This run uses the ASAP7 PDK with modified .lib files. The gates' delay, capacitance and power values were changed, so the results differ from those of the original ASAP7. The other PDK files (.lef, .gds, wire RC) are unchanged.

[src/rtl/packed_result_unpacker.sv]
// rtl/packed_result_unpacker.sv - splits packed signed result words into sign-extended output beats
// Optional feature macro: UNPACK_BEAT_COUNT_EN adds a 16-bit output beat counter port.
module packed_result_unpacker #(
    parameter int IN_WIDTH  = 32,
    parameter int OUT_WIDTH = 32
) (
    input  logic                 clk,
    input  logic                 reset,
    input  logic                 choose_8bit,
    input  logic                 in_valid,
    output logic                 in_ready,
    input  logic [IN_WIDTH-1:0]  in_data,
    output logic                 out_valid,
    input  logic                 out_ready,
    output logic [OUT_WIDTH-1:0] out_data,
    output logic                 out_lane,
    output logic                 out_last
`ifdef UNPACK_BEAT_COUNT_EN
    ,
    output logic [15:0]          beat_count
`endif
);

    localparam int HALF = IN_WIDTH / 2;

    typedef enum logic [1:0] {
        IDLE    = 2'd0,
        EMIT_LO = 2'd1,
        EMIT_HI = 2'd2
    } state_t;

    state_t               state;
    logic [HALF-1:0]      hold_hi;
    logic                 hold_mode;
    logic                 in_xfer;
    logic                 out_xfer;
    logic [OUT_WIDTH-1:0] first_beat;
    logic [OUT_WIDTH-1:0] hi_beat;

    // Accept a new word when idle, or when the final beat of the current word leaves this cycle.
    always_comb begin
        in_ready = reset && ((state == IDLE) || (out_last && out_ready));
        in_xfer  = in_valid && in_ready;
        out_xfer = out_valid && out_ready;
    end

    // First beat comes straight from the incoming word; the high lane comes from the held half.
    always_comb begin
        first_beat = '0;
        if (choose_8bit) begin
            first_beat = OUT_WIDTH'($signed(in_data[HALF-1:0]));
        end else begin
            first_beat = OUT_WIDTH'($signed(in_data));
        end
        hi_beat = OUT_WIDTH'($signed(hold_hi));
    end

    // Beat sequencer with registered outputs; a new capture always restarts at the low/full beat.
    always_ff @(posedge clk) begin
        if (!reset) begin
            state     <= IDLE;
            out_valid <= 1'b0;
            out_data  <= '0;
            out_lane  <= 1'b0;
            out_last  <= 1'b0;
            hold_hi   <= '0;
            hold_mode <= 1'b0;
        end else if (in_xfer) begin
            state     <= EMIT_LO;
            hold_hi   <= in_data[IN_WIDTH-1:HALF];
            hold_mode <= choose_8bit;
            out_valid <= 1'b1;
            out_data  <= first_beat;
            out_lane  <= 1'b0;
            out_last  <= !choose_8bit;
        end else begin
            case (state)
                EMIT_LO: begin
                    if (out_ready) begin
                        if (hold_mode) begin
                            state    <= EMIT_HI;
                            out_data <= hi_beat;
                            out_lane <= 1'b1;
                            out_last <= 1'b1;
                        end else begin
                            state     <= IDLE;
                            out_valid <= 1'b0;
                        end
                    end
                end
                EMIT_HI: begin
                    if (out_ready) begin
                        state     <= IDLE;
                        out_valid <= 1'b0;
                    end
                end
                default: begin
                    state     <= IDLE;
                    out_valid <= 1'b0;
                end
            endcase
        end
    end

`ifdef UNPACK_BEAT_COUNT_EN
    // Free-running count of accepted output beats, wrapping at 16 bits.
    always_ff @(posedge clk) begin
        if (!reset) begin
            beat_count <= 16'd0;
        end else if (out_xfer) begin
            beat_count <= beat_count + 16'd1;
        end
    end
`else
    logic unused_xfer;
    always_comb unused_xfer = out_xfer;
`endif

endmodule

[config.mk]
export PLATFORM = asap7
export DESIGN_NAME = packed_result_unpacker
export DESIGN_NICKNAME = d
export VERILOG_FILES = /design/src/rtl/packed_result_unpacker.sv
export SDC_FILE = /design/constraint.sdc
export NUM_CORES = 1
export LEC_CHECK = 0
export BUFFER_PORTS_ARGS = -buffer_cell BUFx3_ASAP7_75t_R
export CAP_MARGIN = 30
export CORE_UTILIZATION = 51
export CORNER = WC
export CTS_CLUSTER_DIAMETER = 40
export CTS_CLUSTER_SIZE = 30
export DETAILED_ROUTE_END_ITERATION = 8
export HOLD_SLACK_MARGIN = 6.0
export PLACE_DENSITY = 0.78
export SLEW_MARGIN = 20
export SYNTH_ARGS = -nofsm -noshare
export SYNTH_HDL_FRONTEND = slang
export SYNTH_SLANG_ARGS = --single-unit
export WC_NLDM_LIB_FILES = /design/modified/asap7sc7p5t_AO_RVT_SS_nldm_211120.lib /design/modified/asap7sc7p5t_INVBUF_RVT_SS_nldm_220122.lib /design/modified/asap7sc7p5t_OA_RVT_SS_nldm_211120.lib /design/modified/asap7sc7p5t_SIMPLE_RVT_SS_nldm_211120.lib /design/modified/asap7sc7p5t_SEQ_RVT_SS_nldm_220123.lib
[constraint.sdc]
# times in ps, capacitances in fF
create_clock -name clk -period 320 [get_ports clk]
set_clock_uncertainty 20 [all_clocks]
set_input_delay 32 -clock clk [delete_from_list [all_inputs] [get_ports clk]]
set_output_delay 32 -clock clk [all_outputs]
set_load 1 [all_outputs]
[asap7_excerpts/config.mk]
# Some lines of asap7/config.mk
# The design's config.mk overrides what is set with ?=.
export DONT_USE_CELLS          = *x1p*_ASAP7* *xp*_ASAP7*
export DONT_USE_CELLS          += SDF* ICG*
export IO_PLACER_H             ?= M4
export IO_PLACER_V             ?= M5
export MIN_ROUTING_LAYER       ?= M2
export MIN_CLK_ROUTING_LAYER   ?= M4
export MAX_ROUTING_LAYER       ?= M7
[asap7_excerpts/tech.lef]
# Some lines of asap7/lef/asap7_tech_1x_201209.lef
LAYER M1
  TYPE ROUTING ;
  DIRECTION VERTICAL ;
  PITCH 0.036 ;
  WIDTH 0.018 ;
END M1
LAYER M2
  TYPE ROUTING ;
  DIRECTION HORIZONTAL ;
  WIDTH 0.018 ;
  PITCH 0.045 0.036 ;
END M2
LAYER M3
  TYPE ROUTING ;
  DIRECTION VERTICAL ;
  PITCH 0.036 ;
  WIDTH 0.018 ;
END M3
LAYER M4
  TYPE ROUTING ;
  DIRECTION HORIZONTAL ;
  PITCH 0.048 ;
  WIDTH 0.024 ;
END M4
LAYER M5
  TYPE ROUTING ;
  DIRECTION VERTICAL ;
  PITCH 0.048 ;
  WIDTH 0.024 ;
END M5
LAYER M6
  TYPE ROUTING ;
  DIRECTION HORIZONTAL ;
  PITCH 0.064 ;
  WIDTH 0.032 ;
END M6
LAYER M7
  TYPE ROUTING ;
  DIRECTION VERTICAL ;
  PITCH 0.064 ;
  WIDTH 0.032 ;
  TYPE ROUTING ;
  DIRECTION VERTICAL ;
END M7
# Some lines of asap7/lef/asap7sc7p5t_28_R_1x_220121a.lef
SITE asap7sc7p5t
  CLASS CORE ;
  SIZE 0.054 BY 0.270 ;
END asap7sc7p5t
[asap7_excerpts/setRC.tcl]
# Some lines of asap7/setRC.tcl
# Resistance in kohm and capacitance in fF, per um of wire. Final timing uses extracted values instead.
set_layer_rc -layer M2 -resistance 4.62311E-02 -capacitance 1.84542E-01
set_layer_rc -layer M3 -resistance 3.63251E-02 -capacitance 1.53955E-01
set_layer_rc -layer M4 -resistance 2.03083E-02 -capacitance 1.89434E-01
set_layer_rc -layer M5 -resistance 1.93005E-02 -capacitance 1.71593E-01
set_layer_rc -layer M6 -resistance 1.18619E-02 -capacitance 1.76146E-01
set_layer_rc -layer M7 -resistance 1.25311E-02 -capacitance 1.47030E-01
set_wire_rc -signal -resistance 3.23151E-02 -capacitance 1.73323E-01
set_wire_rc -clock -resistance 5.13971E-02 -capacitance 1.44549E-01
[asap7_excerpts/modified/cells.lib]
/* modified .lib (not the original values) */
/* An excerpt, not the whole library; the values are the modified ones that the flow read. It holds,
   for a selection of cell families, the type with the most total area after synthesis of the first
   run. It also covers part of the worst setup path after layout of the first run. Some of that
   path's arcs have their delay table, with only the index points near the path's slews and loads.
   Of an arc's conditions, only those that set its delay on the path are kept. Further tables are
   examples, with their first few index points only. Units and nominal conditions, the same in each
   file, are given once. Everything else is left out. */
/* /design/modified/asap7sc7p5t_AO_RVT_SS_nldm_211120.lib (modified) */
library (asap7sc7p5t_AO_RVT_SS_nldm_211120) {
  delay_model : table_lookup;
  capacitive_load_unit (1,ff);
  leakage_power_unit : "1pW";
  time_unit : "1ps";
  voltage_unit : "1V";
  input_threshold_pct_fall : 50;
  input_threshold_pct_rise : 50;
  nom_voltage : 0.63;
  output_threshold_pct_fall : 50;
  output_threshold_pct_rise : 50;
  slew_lower_threshold_pct_fall : 10;
  slew_lower_threshold_pct_rise : 10;
  slew_upper_threshold_pct_fall : 90;
  slew_upper_threshold_pct_rise : 90;
  lu_table_template (delay_template_7x7_x1) {
    variable_1 : input_net_transition;
    variable_2 : total_output_net_capacitance;
  }
  cell (AO22x2_ASAP7_75t_R) {
    area : 0.1458;
    pin (Y) {
      direction : output;
      function : "(A1 * A2) + (B1 * B2)";
      timing () {
        related_pin : "B2";
        timing_sense : positive_unate;
        timing_type : combinational;
        when : "(!A1 * A2 * B1)";
        cell_fall (delay_template_7x7_x1) {
          index_1 ("10, 20, 40");
          index_2 ("5.76, 11.52, 23.04");
          values ( \
            "50.0586, 64.2121, 90.7103", \
            "52.5137, 66.6635, 93.1832", \
            "58.2084, 72.3801, 98.8999" \
          );
        }
      }
    }
    pin (A1) {
      direction : input;
      capacitance : 0.489667;
    }
    pin (A2) {
      direction : input;
      capacitance : 0.53746;
    }
    pin (B1) {
      direction : input;
      capacitance : 0.52449;
    }
    pin (B2) {
      direction : input;
      capacitance : 0.565251;
    }
  }
  cell (AO32x1_ASAP7_75t_R) {
    area : 0.11664;
    leakage_power () {
      value : 1426.37;
    }
    pin (Y) {
      direction : output;
      function : "(A1 * A2 * A3) + (B1 * B2)";
    }
    pin (A1) {
      direction : input;
      capacitance : 0.485657;
    }
    pin (A2) {
      direction : input;
      capacitance : 0.398168;
    }
    pin (A3) {
      direction : input;
      capacitance : 0.4484;
    }
    pin (B1) {
      direction : input;
      capacitance : 0.432008;
    }
    pin (B2) {
      direction : input;
      capacitance : 0.388018;
    }
  }
}
/* /design/modified/asap7sc7p5t_INVBUF_RVT_SS_nldm_220122.lib (modified) */
library (asap7sc7p5t_INVBUF_RVT_SS_nldm_211120) {
  lu_table_template (delay_template_7x7_x1) {
    variable_1 : input_net_transition;
    variable_2 : total_output_net_capacitance;
  }
  power_lut_template (power_template_7x7_x1) {
    variable_1 : input_transition_time;
    variable_2 : total_output_net_capacitance;
  }
  cell (BUFx2_ASAP7_75t_R) {
    area : 0.0729;
    leakage_power () {
      value : 1678.45;
    }
    pin (Y) {
      direction : output;
      function : "A";
    }
    pin (A) {
      direction : input;
      capacitance : 0.582475;
    }
  }
  cell (BUFx3_ASAP7_75t_R) {
    area : 0.08748;
    pin (Y) {
      direction : output;
      function : "A";
      timing () {
        related_pin : "A";
        timing_sense : positive_unate;
        timing_type : combinational;
        cell_fall (delay_template_7x7_x1) {
          index_1 ("10, 20");
          index_2 ("1.44, 2.88, 5.76");
          values ( \
            "19.5597, 22.0657, 26.2395", \
            "22.2639, 24.7725, 28.9565" \
          );
        }
      }
    }
    pin (A) {
      direction : input;
      capacitance : 0.675863;
    }
  }
  cell (INVx1_ASAP7_75t_R) {
    area : 0.04374;
    leakage_power () {
      value : 1053.67;
    }
    pin (Y) {
      direction : output;
      function : "!A";
      internal_power () {
        related_pin : "A";
        rise_power (power_template_7x7_x1) {
          index_1 ("5, 10, 20");
          index_2 ("0.72, 1.44");
          values ( \
            "0.113137, 0.114883", \
            "0.109902, 0.112392", \
            "0.106197, 0.107918" \
          );
        }
      }
    }
    pin (A) {
      direction : input;
      capacitance : 0.821848;
    }
  }
  cell (INVx3_ASAP7_75t_R) {
    area : 0.0729;
    pin (Y) {
      direction : output;
      function : "!A";
      timing () {
        related_pin : "A";
        timing_sense : negative_unate;
        timing_type : combinational;
        cell_fall (delay_template_7x7_x1) {
          index_1 ("10, 20, 40, 80");
          index_2 ("1.44, 2.88");
          values ( \
            "8.7386, 11.1084", \
            "11.5575, 14.8185", \
            "15.4106, 20.103", \
            "20.5922, 27.0799" \
          );
        }
      }
    }
    pin (A) {
      direction : input;
      capacitance : 2.33188;
    }
  }
}
/* /design/modified/asap7sc7p5t_OA_RVT_SS_nldm_211120.lib (modified) */
library (asap7sc7p5t_OA_RVT_SS_nldm_211120) {
  lu_table_template (delay_template_7x7_x1) {
    variable_1 : input_net_transition;
    variable_2 : total_output_net_capacitance;
  }
  power_lut_template (power_template_7x7_x1) {
    variable_1 : input_transition_time;
    variable_2 : total_output_net_capacitance;
  }
  cell (OA211x2_ASAP7_75t_R) {
    area : 0.11664;
    leakage_power () {
      value : 2895.69;
    }
    pin (Y) {
      direction : output;
      function : "(A1 * B * C) + (A2 * B * C)";
      timing () {
        related_pin : "A1";
        timing_sense : positive_unate;
        timing_type : combinational;
        cell_rise (delay_template_7x7_x1) {
          index_1 ("5, 10, 20");
          index_2 ("1.44, 2.88");
          values ( \
            "22.322, 26.1715", \
            "23.1406, 26.9806", \
            "24.8878, 28.739" \
          );
        }
      }
      internal_power () {
        related_pin : "C";
        when : "(!A1 * A2 * B)";
        rise_power (power_template_7x7_x1) {
          index_1 ("5, 10");
          index_2 ("1.44, 2.88, 5.76");
          values ( \
            "0.160066, 0.164261, 0.170225", \
            "0.159314, 0.163521, 0.16954" \
          );
        }
      }
    }
    pin (A1) {
      direction : input;
      capacitance : 0.678777;
    }
    pin (A2) {
      direction : input;
      capacitance : 0.722105;
    }
    pin (B) {
      direction : input;
      capacitance : 0.547413;
    }
    pin (C) {
      direction : input;
      capacitance : 0.562734;
    }
  }
}
/* /design/modified/asap7sc7p5t_SIMPLE_RVT_SS_nldm_211120.lib (modified) */
library (asap7sc7p5t_SIMPLE_RVT_SS_nldm_211120) {
  lu_table_template (delay_template_7x7_x1) {
    variable_1 : input_net_transition;
    variable_2 : total_output_net_capacitance;
  }
  cell (AND2x2_ASAP7_75t_R) {
    area : 0.08748;
    pin (Y) {
      direction : output;
      function : "(A * B)";
      timing () {
        related_pin : "B";
        timing_sense : positive_unate;
        timing_type : combinational;
        cell_fall (delay_template_7x7_x1) {
          index_1 ("40, 80");
          index_2 ("1.44, 2.88");
          values ( \
            "34.3642, 38.2406", \
            "43.723, 47.9553" \
          );
        }
      }
    }
    pin (A) {
      direction : input;
      capacitance : 0.648869;
    }
    pin (B) {
      direction : input;
      capacitance : 0.711063;
    }
  }
  cell (AND3x1_ASAP7_75t_R) {
    area : 0.08748;
    leakage_power () {
      value : 1658.58;
    }
    pin (Y) {
      direction : output;
      function : "(A * B * C)";
    }
    pin (A) {
      direction : input;
      capacitance : 0.795569;
    }
    pin (B) {
      direction : input;
      capacitance : 0.741143;
    }
    pin (C) {
      direction : input;
      capacitance : 0.739997;
    }
  }
  cell (NAND2x1_ASAP7_75t_R) {
    area : 0.08748;
    leakage_power () {
      value : 938.308;
    }
    pin (Y) {
      direction : output;
      function : "(!A) + (!B)";
      timing () {
        related_pin : "A";
        timing_sense : negative_unate;
        timing_type : combinational;
        cell_rise (delay_template_7x7_x1) {
          index_1 ("5, 10, 20");
          index_2 ("0.72, 1.44, 2.88");
          values ( \
            "9.51061, 12.5263, 18.4306", \
            "10.5553, 13.5968, 19.5257", \
            "12.803, 15.8261, 21.7551" \
          );
        }
      }
    }
    pin (A) {
      direction : input;
      capacitance : 1.09138;
    }
    pin (B) {
      direction : input;
      capacitance : 1.09084;
    }
  }
  cell (NOR2x1_ASAP7_75t_R) {
    area : 0.08748;
    leakage_power () {
      value : 1636.56;
    }
    pin (Y) {
      direction : output;
      function : "(!A * !B)";
      timing () {
        related_pin : "A";
        timing_sense : negative_unate;
        timing_type : combinational;
        cell_rise (delay_template_7x7_x1) {
          index_1 ("5, 10, 20");
          index_2 ("0.72, 1.44, 2.88");
          values ( \
            "8.64571, 11.5288, 17.232", \
            "9.65762, 12.5621, 18.2887", \
            "11.4094, 14.3355, 20.097" \
          );
        }
      }
    }
    pin (A) {
      direction : input;
      capacitance : 1.16585;
    }
    pin (B) {
      direction : input;
      capacitance : 1.18501;
    }
  }
  cell (OR4x1_ASAP7_75t_R) {
    area : 0.10206;
    leakage_power () {
      value : 1342.84;
    }
    pin (Y) {
      direction : output;
      function : "(A) + (B) + (C) + (D)";
      timing () {
        related_pin : "A";
        timing_sense : positive_unate;
        timing_type : combinational;
        cell_rise (delay_template_7x7_x1) {
          index_1 ("5, 10");
          index_2 ("0.72, 1.44, 2.88");
          values ( \
            "12.1799, 15.2631, 21.1699", \
            "13.3639, 16.4477, 22.3867" \
          );
        }
      }
    }
    pin (A) {
      direction : input;
      capacitance : 0.692485;
    }
    pin (B) {
      direction : input;
      capacitance : 0.63735;
    }
    pin (C) {
      direction : input;
      capacitance : 0.632316;
    }
    pin (D) {
      direction : input;
      capacitance : 0.656183;
    }
  }
}
/* /design/modified/asap7sc7p5t_SEQ_RVT_SS_nldm_220123.lib (modified) */
library (asap7sc7p5t_SEQ_RVT_SS_nldm_220123) {
  lu_table_template (delay_template_7x7) {
    variable_1 : input_net_transition;
    variable_2 : total_output_net_capacitance;
  }
  power_lut_template (passive_power_template_7x1) {
    variable_1 : input_transition_time;
  }
  cell (DFFHQNx1_ASAP7_75t_R) {
    area : 0.2916;
    leakage_power () {
      value : 2864.9;
    }
    pin (QN) {
      direction : output;
      function : "IQN";
      timing () {
        related_pin : "CLK";
        timing_sense : non_unate;
        timing_type : rising_edge;
        cell_rise (delay_template_7x7) {
          index_1 ("40, 80, 160");
          index_2 ("0.72, 1.44, 2.88, 5.76");
          values ( \
            "49.5195, 54.1741, 61.807, 74.6853", \
            "55.8211, 60.4936, 68.1285, 81.008", \
            "64.793, 69.4625, 77.0973, 89.9811" \
          );
        }
      }
    }
    pin (CLK) {
      direction : input;
      capacitance : 0.531499;
      internal_power () {
        when : "(!D * !QN)";
        fall_power (passive_power_template_7x1) {
          index_1 ("5, 10");
          values ( \
            "0.537049, 0.534547" \
          );
        }
      }
    }
    pin (D) {
      direction : input;
      capacitance : 0.624424;
    }
    ff (IQN,IQNN) {
      clocked_on : "CLK";
      next_state : "!D";
    }
  }
}
# results with the modified .lib
Yosys cells after proc, flatten, opt, wreduce, memory -nomap -nowiden

Cells that the tools add are included.

Flip-flop bits (word level): 54
Input bits: 37
Output and inout port bits: 36
Word-level logic and storage cells: 50

Eq/ne operators: 7
Multiplexer cells: 19
Bitwise logic cells: 1
Reduce and logical (&&, ||, !) cells: 15

Operator list:

| cell               | count |
|---|---|
| $mux 32            | 5 |
| $mux 1             | 9 |
| $ne 3x3->1 const B | 3 |
| $reduce_and 3->1   | 3 |
| $mux 2             | 3 |
| $reduce_bool 2->1  | 3 |
| $ne 2x2->1 const B | 2 |
| $pmux 2 s2         | 1 |
| $reduce_and 2->1   | 2 |
| $logic_and 1x1->1  | 3 |
| $eq 2x1->1 const B | 1 |
| $eq 2x2->1 const B | 1 |
| $logic_not 2->1    | 1 |
| $pmux 1 s2         | 1 |
| $reduce_or 2->1    | 1 |
| $logic_not 1->1    | 1 |
| $logic_or 1x1->1   | 1 |
| $not 1->1          | 1 |

Longest topological paths before layout

Gate-level depths: netlist of the first run.

Depth after elaboration: 6
Gate-level depth with buffers: 7
Gate-level depth less buffers: 5

Worst setup path after synthesis of the first run

OpenSTA, ideal clock, no wires.

Path kind: register to register
Start: reg state[1]
End: reg out_data[18]
Library setup time: 16.4 ps
Arrival: 249.5 ps
Required time: 283.6 ps
Path slack: 34.0 ps
Cell stages (with the launch flop): 8
Buffers on the path: 2
Period minus slack after synthesis: 286.0 ps
Cell sequence: DFFHQNx1 INVx1 OR4x1 BUFx2 NOR2x1 AO21x2 BUFx3 OA21x2

Word-level cells in the longest chain between the ends: 6
Elaborated cells on any way between the ends: 10
Those cells by class: 1 x eq/ne; 1 x mux; 8 x reduce/logical

RTL lines:

| what                               | RTL line | RTL |
|---|---|---|
| start, declared                    | 32       | `state_t state;` |
| start signal, assigned             | 61       | `state <= IDLE;` |
| start signal, assigned             | 69       | `state <= EMIT_LO;` |
| start signal, assigned             | 81       | `state <= EMIT_HI;` |
| $logic_not 2->1                    | 42       | `in_ready = reset && ((state == IDLE) \|\| (out_last && out_ready));` |
| $logic_or 1x1->1                   | 42       |  |
| $logic_and 1x1->1                  | 42       |  |
| $logic_and 1x1->1                  | 43       | `in_xfer = in_valid && in_ready;` |
| $reduce_bool 2->1 (no source line) | n/a      |  |
| $reduce_and 3->1 (no source line)  | n/a      |  |
| end signal, assigned               | 73       | `out_data <= first_beat;` |
| end signal, assigned               | 82       | `out_data <= hi_beat;` |
| end, declared                      | 15       | `output logic [OUT_WIDTH-1:0] out_data,` |

Several ways; a longest one is shown, not always the timed one.
A chain may end at the register's enable or synchronous reset.

Worst setup path in the final report of the first run

Start: reg out_last
End: out in_ready

Word-level cells in the longest chain between the ends: 3

RTL lines:

| what                   | RTL line | RTL |
|---|---|---|
| start, declared        | 17       | `output logic out_last` |
| start signal, assigned | 75       | `out_last <= !choose_8bit;` |
| $logic_and 1x1->1      | 42       |  |
| $logic_or 1x1->1       | 42       |  |
| $logic_and 1x1->1      | 42       |  |
| end, declared          | 11       | `output logic in_ready,` |

No other way between the ends.

Use of the excerpt's cells after synthesis of the first run

Instances and area:

| cell type       | count | area of all instances (µm²) |
|---|---|---|
| DFFHQNx1        | 54    | 15.746 |
| OA211x2         | 33    | 3.849 |
| INVx1           | 54    | 2.362 |
| AO32x1          | 16    | 1.866 |
| BUFx2           | 24    | 1.750 |
| NAND2x1         | 20    | 1.750 |
| AND3x1          | 18    | 1.575 |
| AND2x2          | 4     | 0.350 |
| AO22x2          | 1     | 0.146 |
| OR4x1           | 1     | 0.102 |
| BUFx3           | 1     | 0.087 |
| NOR2x1          | 1     | 0.087 |
| INVx3           | 1     | 0.073 |
| other types (9) | 63    | 6.444 |
| total           | 291   | 36.188 |

Worst setup path after layout of the first run, arc by arc

Extracted parasitics: loads include the wires, and delays are computed at the effective capacitance, not at the whole load.

Path kind: register to output
Launch clock arrival: 66.4 ps

Arcs:

| cell type | arc       | edges        | input wire delay (ps) | input transition (ps) | load (fF) | arc delay (ps) |
|---|---|---|---|---|---|---|
| DFFHQNx1  | CLK -> QN | rise -> rise | 0.0                   | 59.3                  | 2.45      | 62.5 |
| INVx3     | A -> Y    | rise -> fall | 0.2                   | 32.7                  | 2.11      | 15.8 |
| AO22x2    | B2 -> Y   | fall -> fall | 0.1                   | 16.1                  | 6.55      | 53.3 |
| AND2x2    | B -> Y    | fall -> fall | 0.1                   | 41.3                  | 1.62      | 35.1 |
| BUFx3     | A -> Y    | fall -> fall | 0.2                   | 17.7                  | 1.22      | 21.2 |

Arrival: 255.2 ps
Required time: 268.0 ps
Path slack: 12.8 ps

# results with the modified .lib
==> flow_summary_export.csv, run 1 <==
group,metric,value,unit
floorplanning,die_area,109,µm²
placement,numPortBuffers,72,
cells_and_area,num-fill-cells,355,
cells_and_area,area_delta_synth_final,36.1,%
route,finalWirelength,765,µm
power_and_ir_drop,peakVddDrop,2.66,mV
route,m4_length,77,µm
route,wire_per_inst,1.56,µm
yosys,ys_seq_area_share,43.5,%
flow_run,maxCapViolCount,0,
route,drc,0,
floorplanning,initial_utilization,53.4,%
sta,fin_crit_sh,96.0,%
clock_tree,cts-root-buf,"BUFx2",
sta,fmax,3260,MHz
yosys,synth_area_leader_cell,"DFFHQNx1",
clock_tree,clkSlewWorstSetupHoldPaths,59,ps
worst_setup_path,cp-end-kind,"output port",
cells_and_area,drive_gt1_share,56.6,%
worst_setup_path,timing_worst_setup_path_type,"reg2out",
route,antenna_left,0,
floorplanning,num_rows,30,
power_and_ir_drop,clkPwrFrac,20.0,%
power_and_ir_drop,switching_share,25.8,%
power_and_ir_drop,cellLeakagePower,0.697,µW
floorplanning,die_w,10.4,µm
route,drtIter0Drc,80,
yosys,ys_types,22,
power_and_ir_drop,intPower,272,µW
power_and_ir_drop,p_switching,94.6,µW
placement,dp_hpwl,507,µm
yosys,yosysWarnings,1,
yosys,synth-main-ff-cell,"DFFHQNx1",
placement,gp_congestion,0.501,
clock_tree,clock-sinks,54,
worst_setup_path,path_max_fanout,6,
route,wl_m3,354,µm
route,num_vias,3097,
clock_tree,cts_buffers,5,
sta,hold_viol,0,
sta,setup_viol,0,
worst_setup_path,crit_arrival,255,ps
cells_and_area,antenna_cells,0,
power_and_ir_drop,seq_power_share,56.3,%
global_route,grt_pass1_wl,1.25,mm
worst_setup_path,cp.required,268,ps
sta,final.min_clock_period,307,ps
floorplanning,core,67.8,µm²
sta,timing.setup.tns,0,ps
floorplanning,io_pins,73,
cells_and_area,nNetsFinal,467,
worst_setup_path,start_kind,"register",
global_route,grt_max_degree,54,
cells_and_area,instances_no_fill,491,
sta,slew_headroom,36.6,%
yosys,synth_nets,328,
global_route,grt_pass1_vias,2871,
yosys,synthArstFlopShare,0,%
yosys,syn_area,36.2,µm²
global_route,grt_use_total,8.54,%
yosys,synth.area.top_cells,"DFFHQNx1 (44%), OA211x2 (11%), OA21x2 (9.9%)",
sta,drv_slew,0,
global_route,overflow,0,
yosys,syn_avg_cell_area,0.124,µm²
sta,rsz0062_at_grt,"no",
power_and_ir_drop,power_density,7460,nW/µm²
status,status,"completed",
yosys,netlist_instances,291,
clock_tree,cts_resized,0,
power_and_ir_drop,pwr-share-comb,23.7,%
clock_tree,clockBufferDepth,2,
route,wl_m2,287,µm
clock_tree,cts_tree,"built",
hold_path,hold_path.class,"in2reg",
yosys,ys_top_cells_by_count,"DFFHQNx1 (54), INVx1 (54), OA21x2 (35)",
route,dr.pass1.iters,3,
yosys,ys_ff_latch,54,
yosys,synth_top_area_share,43.5,%
clock_tree,clock_latency,66,ps
sta,tightestPinTransition,203,ps
clock_tree,htreeDepth,2,
route,vias_per_cell,6.31,
floorplanning,die_y,10.4,µm
placement,dp_cells,403,
## routing by layer
layer	vias to the layer above	global-route usage, %	part of all wire (%)
M7	-	0	0
M6	0	0	0
M5	0	4.07	6.0
M4	49	2.85	10
M3	201	16.2	46
M2	1583	18.8	38
M1	1264	-	-
## through the flow
stage / instance area (µm²) / power, µW / setup slack (ps) / util (%) / hold WS [ps]
after floorplan: 36.2 / 268 / 34.0 / - / 21.7
after global placement: 42.8 / 288 / 32.9 / 63.1 / 30.8
after detailed placement: 42.8 / 288 / 28.5 / 63.1 / 31.0
after CTS: 48.5 / 366 / 12.7 / 71.5 / 7.25
after global routing: 49.2 / 376 / 2.74 / 72.6 / 6.49
final: 49.2 / 367 / 12.8 / 72.6 / 8.91
## worst paths after layout
kind,slack (ps),cells after the start,start,endpoint
setup / recovery,13,4,out_last,in_ready
hold / removal,9,5,choose_8bit,hold_mode
setup reg to reg,17,5,out_last,out_data[11]
hold reg to reg,30,1,hold_mode,hold_mode
## cell families after synthesis
| group | synth area share, % |
|---|---|
| flip-flops | 43.5 |
| AND/OR/NAND/NOR | 11.9 |
| AO/OA/AOI/OAI | 32.0 |
| buffers and inverters | 12.6 |
## critical path, stage by stage (launching register included)
cell	delay, ps
DFFHQNx1	62
INVx3	16
AO22x2	53
AND2x2	35
BUFx3	21
## final cells by class
type | instances | area, µm² | share of cell area (%)
flip-flops and latches | 54 | 15.7 | 32.0
repair buffers | 159 | 12.8 | 26.0
clock buffers | 7 | 0.554 | 1.13
clock inverters | 1 | 0.0583 | 0.118
inverters | 55 | 2.43 | 4.95
well taps | 60 | 1.75 | 3.55
multi-input cells | 155 | 15.9 | 32.2
## cells in the final DEF, fill, tap and decap left out, drive strengths merged
cell type and count:
INV 56, NAND2 21, OAI21 2, OA21 35, DFFHQN 54, NOR2 1
OR4 1, AO22 1, OA211 33, OR3 1, AND2 4, BUF 166
AO32 16, AO21 19, AOI21 2, AND3 19
## power groups by stage
| stage | Clock [µW] | Combinational [µW] | Sequential, µW |
|---|---|---|---|
| floorplan | 0 | 53.4 | 214 |
| global placement | 0 | 73.1 | 215 |
| detailed placement | 0 | 73.5 | 215 |
| CTS | 73.9 | 85.2 | 207 |
| global route | 77.5 | 90.6 | 207 |
| finish | 73.4 | 86.9 | 207 |
## sequential cells by signal, indices dropped and copies added, names as in the netlist
name	flops
hold_mode	1
hold_hi	16
out_last	1
state	2
out_lane	1
out_valid	1
out_data	32
## what timing repair did
| item | in CTS | in global routing |
|---|---|---|
| setup endpoints to repair | 0 | 0 |
| setup buffers | 0 | 0 |
| hold buffers | 70 | 10 |
| hold endpoints to repair | 53 | 12 |
Power figures use the tool's default switching activity.
==> run 2, diff against run 1 <==
- CORE_MARGIN: unset -> 1.5
# results with the modified .lib
==> flow_summary_export.csv, run 2 (synthesized netlist as in run 1, its figures left out) <==
group,metric,value,unit
power_and_ir_drop,peakVddDrop,2.17,mV
sta,setup_viol,0,
sta,tightestPinTransition,202,ps
worst_setup_path,crit_family,"compound AO/OA/AOI/OAI gates",
placement,dp_slack,25.6,ps
clock_tree,cts_tree,"built",
route,wl_m3,421,µm
route,m4_length,77,µm
worst_setup_path,start_kind,"register",
floorplanning,die_area,130,µm²
global_route,grt_pass1_wl,1.36,mm
sta,hold_viol,0,
sta,timing.setup.tns,0,ps
worst_setup_path,cpMaxStageDelayCell,"DFFHQNx1",
cells_and_area,antenna_cells,0,
global_route,overflow,0,
cells_and_area,drive_gt1_share,57.7,%
route,wl_m2,315,µm
sta,drv_slew,0,
route,wire_per_inst,1.73,µm
power_and_ir_drop,cellLeakagePower,0.715,µW
clock_tree,clock-sinks,54,
worst_setup_path,cp-end-kind,"register",
route,drc,0,
floorplanning,die_y,11.4,µm
clock_tree,cts_buffers,5,
route,dr.pass1.iters,4,
flow_run,maxCapViolCount,0,
clock_tree,clock_latency,66,ps
global_route,grt_max_degree,54,
cells_and_area,nNetsFinal,478,
placement,gp_congestion,0.511,
floorplanning,io_pins,73,
clock_tree,cts-root-buf,"BUFx2",
floorplanning,die_w,11.4,µm
cells_and_area,reg.largest.list,"out_data: 32 flops, hold_hi: 16 flops, state: 2 flops",
cells_and_area,largest_register_ffs,32,
worst_setup_path,path_max_fanout,35,
hold_path,hold_path.class,"in2reg",
route,antenna_left,0,
global_route,grt_use_total,7.66,%
sta,fmax,3240,MHz
sta,setup_slack,11.4,ps
cells_and_area,final_common_cell,"BUFx2",
clock_tree,htreeDepth,2,
route,num_vias,3153,
cells_and_area,num-fill-cells,340,
sta,fin_crit_sh,96.4,%
cells_and_area,largest_register,"out_data",
sta,final.min_clock_period,309,ps
route,finalWirelength,868,µm
power_and_ir_drop,p_total,370,µW
worst_setup_path,path_buf_inv,3,
status,status,"completed",
route,vias_per_cell,6.28,
worst_setup_path,cp.required,359,ps
sta,slew_headroom,36.8,%
placement,numPortBuffers,72,
worst_setup_path,path_cells,"INVx3, AO22x2, BUFx3, NAND2x2, BUFx10, AO32x1, OA21x2",
floorplanning,initial_utilization,53.4,%
clock_tree,clkSlewWorstSetupHoldPaths,59,ps
clock_tree,clockBufferDepth,2,
route,drtIter0Drc,117,
cells_and_area,final_cell_mix,"BUFx2 (98), BUFx3 (75), INVx1 (54), DFFHQNx1 (54), OA21x2 (35)",
worst_setup_path,crit_arrival,347,ps
floorplanning,core,67.8,µm²
sta,whs,7.41,ps
worst_setup_path,timing_worst_setup_path_type,"reg2reg",
power_and_ir_drop,power_density,7360,nW/µm²
floorplanning,num_rows,30,
sta,rsz0062_at_grt,"no",
worst_setup_path,crit_path_max_incr_delay,62,ps
global_route,grt_pass1_vias,2798,
placement,dp_hpwl,549,µm
cells_and_area,fin_util,74.0,%
cells_and_area,area_delta_synth_final,38.7,%
run 2: cell count changes in the layout (fill, tap and decap cells not counted):
cell | before | now
BUFx3 | 76 | 75
BUFx4f | 1 | 0
INVx2 | 1 | 0
INVx3 | 1 | 2
BUFx10 | 0 | 1
BUFx6f | 1 | 2
BUFx2 | 87 | 98
run 2: routing by layer:
layer	vias to the layer above	global-route usage (%)	share of wire, %
M2	1618	16.7	36
M1	1286	-	-
M3	200	15.1	49
M4	49	2.15	8.9
M7	-	0	0
M6	0	0	0
M5	0	3.39	6.1
run 2: metrics by stage:
step | instance area (µm²) | instances
2_1_floorplan | 36.2 | 291
3_5_place_dp | 43.0 | 406
3_3_place_gp | 43.0 | 406
4_1_cts | 49.0 | 486
6_report | 50.2 | 502
5_1_grt | 50.2 | 502
run 2: what timing repair did:
action                                  CTS  global route
resized for setup                         4             0
setup buffers                             1             3
endpoints found under the hold margin    53            17
pin swaps                                 2             1
gates cloned                              0             0
hold buffers                             71            13
endpoints found under the setup margin    1            11
run 2: report_power, final:
group          switching [µW]  leakage (µW)  internal, µW
logic                    37.1         0.576          52.4
clock network            54.1       0.00746          18.6
registers                5.40         0.132           201
total                    96.6         0.715           272
run 2: path summary, 6_finish.rpt:
check                   start           end  slack [ps]  cells past startpoint
setup / recovery     out_last  out_data[30]          11                      7
hold / removal    choose_8bit     hold_mode           7                      5
setup reg to reg     out_last  out_data[30]          11                      7
hold reg to reg     hold_mode     hold_mode          30                      1
run 2: cell type report:
class	instances	area [µm²]	share of cell area [%]
tap	60	1.75	3.49
clock buffer	7	0.510	1.02
multi-input combinational	155	15.9	31.6
clock inverter	1	0.0729	0.145
inverter	55	2.43	4.85
timing repair buffer	170	13.8	27.5
sequential	54	15.7	31.4
run 2: worst min-delay path: cells and delay by family:
kind / cells / cell delay, ps
AO/OA/AOI/OAI: 1 / 8
buffers and inverters: 3 / 58
AND/OR/NAND/NOR: 1 / 15
==> run 3, diff against run 2 <==
- CELL_PAD_IN_SITES_DETAIL_PLACEMENT: unset -> 0
- CELL_PAD_IN_SITES_GLOBAL_PLACEMENT: unset -> 1
- CORE_MARGIN: 1.5 -> 1
- CORE_UTILIZATION: 51 -> 41
- PLACE_DENSITY: 0.78 -> unset
- PLACE_DENSITY_LB_ADDON: unset -> 0.1
# results with the modified .lib
==> flow_summary_export.csv, run 3 (synthesized netlist as in run 1, its figures left out) <==
group,metric,value,unit
sta,hold_viol,0,
route,m4_length,79,µm
power_and_ir_drop,cellLeakagePower,0.730,µW
sta,fin_crit_sh,96.7,%
placement,numPortBuffers,72,
floorplanning,core,85.8,µm²
cells_and_area,fin_util,59.4,%
global_route,grt_max_degree,54,
clock_tree,htreeDepth,2,
floorplanning,io_pins,73,
floorplanning,die_area,130,µm²
route,vias_per_cell,6.02,
power_and_ir_drop,p_total,373,µW
route,dr.pass1.iters,3,
cells_and_area,reg.largest.list,"out_data: 32 flops, hold_hi: 16 flops, state: 2 flops",
worst_setup_path,timing_worst_setup_path_type,"reg2reg",
sta,setup_slack,10.4,ps
power_and_ir_drop,peakVddDrop,2.10,mV
route,finalWirelength,826,µm
global_route,grt_pass1_vias,3014,
placement,dp_hpwl,522,µm
cells_and_area,drive_gt1_share,58.4,%
sta,tightestPinTransition,200,ps
clock_tree,cts-root-buf,"BUFx2",
clock_tree,cts_tree,"built",
sta,slew_headroom,37.5,%
route,drtIter0Drc,76,
flow_run,maxCapViolCount,0,
worst_setup_path,cp-end-kind,"register",
route,drc,0,
worst_setup_path,start_kind,"register",
route,wl_m2,343,µm
floorplanning,num_rows,34,
global_route,grt_pass1_wl,1.34,mm
placement,dpl_cell_area,43.2,µm²
cells_and_area,area_delta_synth_final,40.9,%
floorplanning,die_y,11.4,µm
route,num_vias,3113,
sta,drv_slew,0,
cells_and_area,nNetsFinal,485,
route,wire_per_inst,1.60,µm
route,wl_m3,362,µm
worst_setup_path,path_max_fanout,34,
floorplanning,initial_utilization,42.2,%
sta,timing.setup.tns,0,ps
global_route,overflow,0,
cells_and_area,antenna_cells,0,
cells_and_area,largest_register,"out_data",
placement,gp_congestion,0.522,
hold_path,hold_path.class,"in2reg",
cells_and_area,final_cell_mix,"BUFx2 (104), BUFx3 (75), INVx1 (54), DFFHQNx1 (54), OA21x2 (35)",
power_and_ir_drop,power_density,7320,nW/µm²
worst_setup_path,cp.required,356,ps
cells_and_area,final_common_cell,"BUFx2",
sta,setup_viol,0,
global_route,grt.busiest_layer,"M2",
placement,dp_slack,23.1,ps
clock_tree,clock-sinks,54,
global_route,grt_use_total,7.98,%
sta,rsz0062_at_grt,"no",
sta,fmax,3230,MHz
worst_setup_path,crit_arrival,345,ps
route,antenna_left,0,
clock_tree,clkSlewWorstSetupHoldPaths,60,ps
status,status,"completed",
clock_tree,clockBufferDepth,2,
sta,final.min_clock_period,310,ps
global_route,grt_use_m4,2.97,%
global_route,grt_use_m2,18.9,%
floorplanning,die_w,11.4,µm
global_route,m3_usage,14.6,%
cells_and_area,fin_area,51.0,µm²
cells_and_area,largest_register_ffs,32,
clock_tree,clock_latency,69,ps
clock_tree,cts_buffers,5,
## run 3: cell count changes in the layout (fill, tap and decap cells not counted), sizes merged
cell / before / now
BUF: 177 / 183
INV: 56 / 57
## run 3: critical path, cell delays in order, from the launching register on
cell and delay [ps]:
DFFHQNx1 63, INVx3 17, AO22x2 41, BUFx2 32
NAND2x2 22, BUFx10 36, AO32x1 40, OA21x2 19
## run 3: what timing repair did
action / CTS / global route
setup endpoints to repair: 1 / 17
pin swaps: 1 / 1
gates cloned: 0 / 0
hold buffers: 88 / 4
endpoints found under the hold margin: 53 / 4
setup buffers: 2 / 1
resized for setup: 3 / 3
## run 3: where the power goes
group / total [µW] / switching (µW) / internal [µW]
Sequential: 207 / 5.30 / 201
Clock: 74.9 / 57.5 / 17.4
Combinational: 91.2 / 37.1 / 53.6
## run 3: cell type report
cell class | count | area [µm²]
clock buffer | 6 | 0.437
timing repair buffer | 177 | 14.3
multi-input combinational | 155 | 15.9
inverter | 55 | 2.43
clock inverter | 2 | 0.146
sequential | 54 | 15.7
tap | 68 | 1.98
fill | 522 | 34.8
## run 3: worst paths after layout
kind             start            to  slack (ps)  depth (start not counted)
min reg2reg  hold_mode     hold_mode          31                          1
min          out_ready      state[1]          11                          5
max           out_last  out_data[25]          10                          7
max reg2reg   out_last  out_data[25]          10                          7
## run 3: per-layer routing
metal	up-vias	part of all wire [%]
M6	0	0
M2	1602	42
M3	169	44
M7	-	0
M1	1300	-
M5	0	4.8
M4	42	9.6
## run 3: metrics by stage
| stage | hold slack, ps | std cells |
|---|---|---|
| 6_report | 11.2 | 517 |
| 5_1_grt | 9.01 | 517 |
| 4_1_cts | 6.13 | 512 |
| 3_5_place_dp | 31.8 | 414 |
| 3_3_place_gp | 31.1 | 414 |
| 2_1_floorplan | 21.7 | 291 |
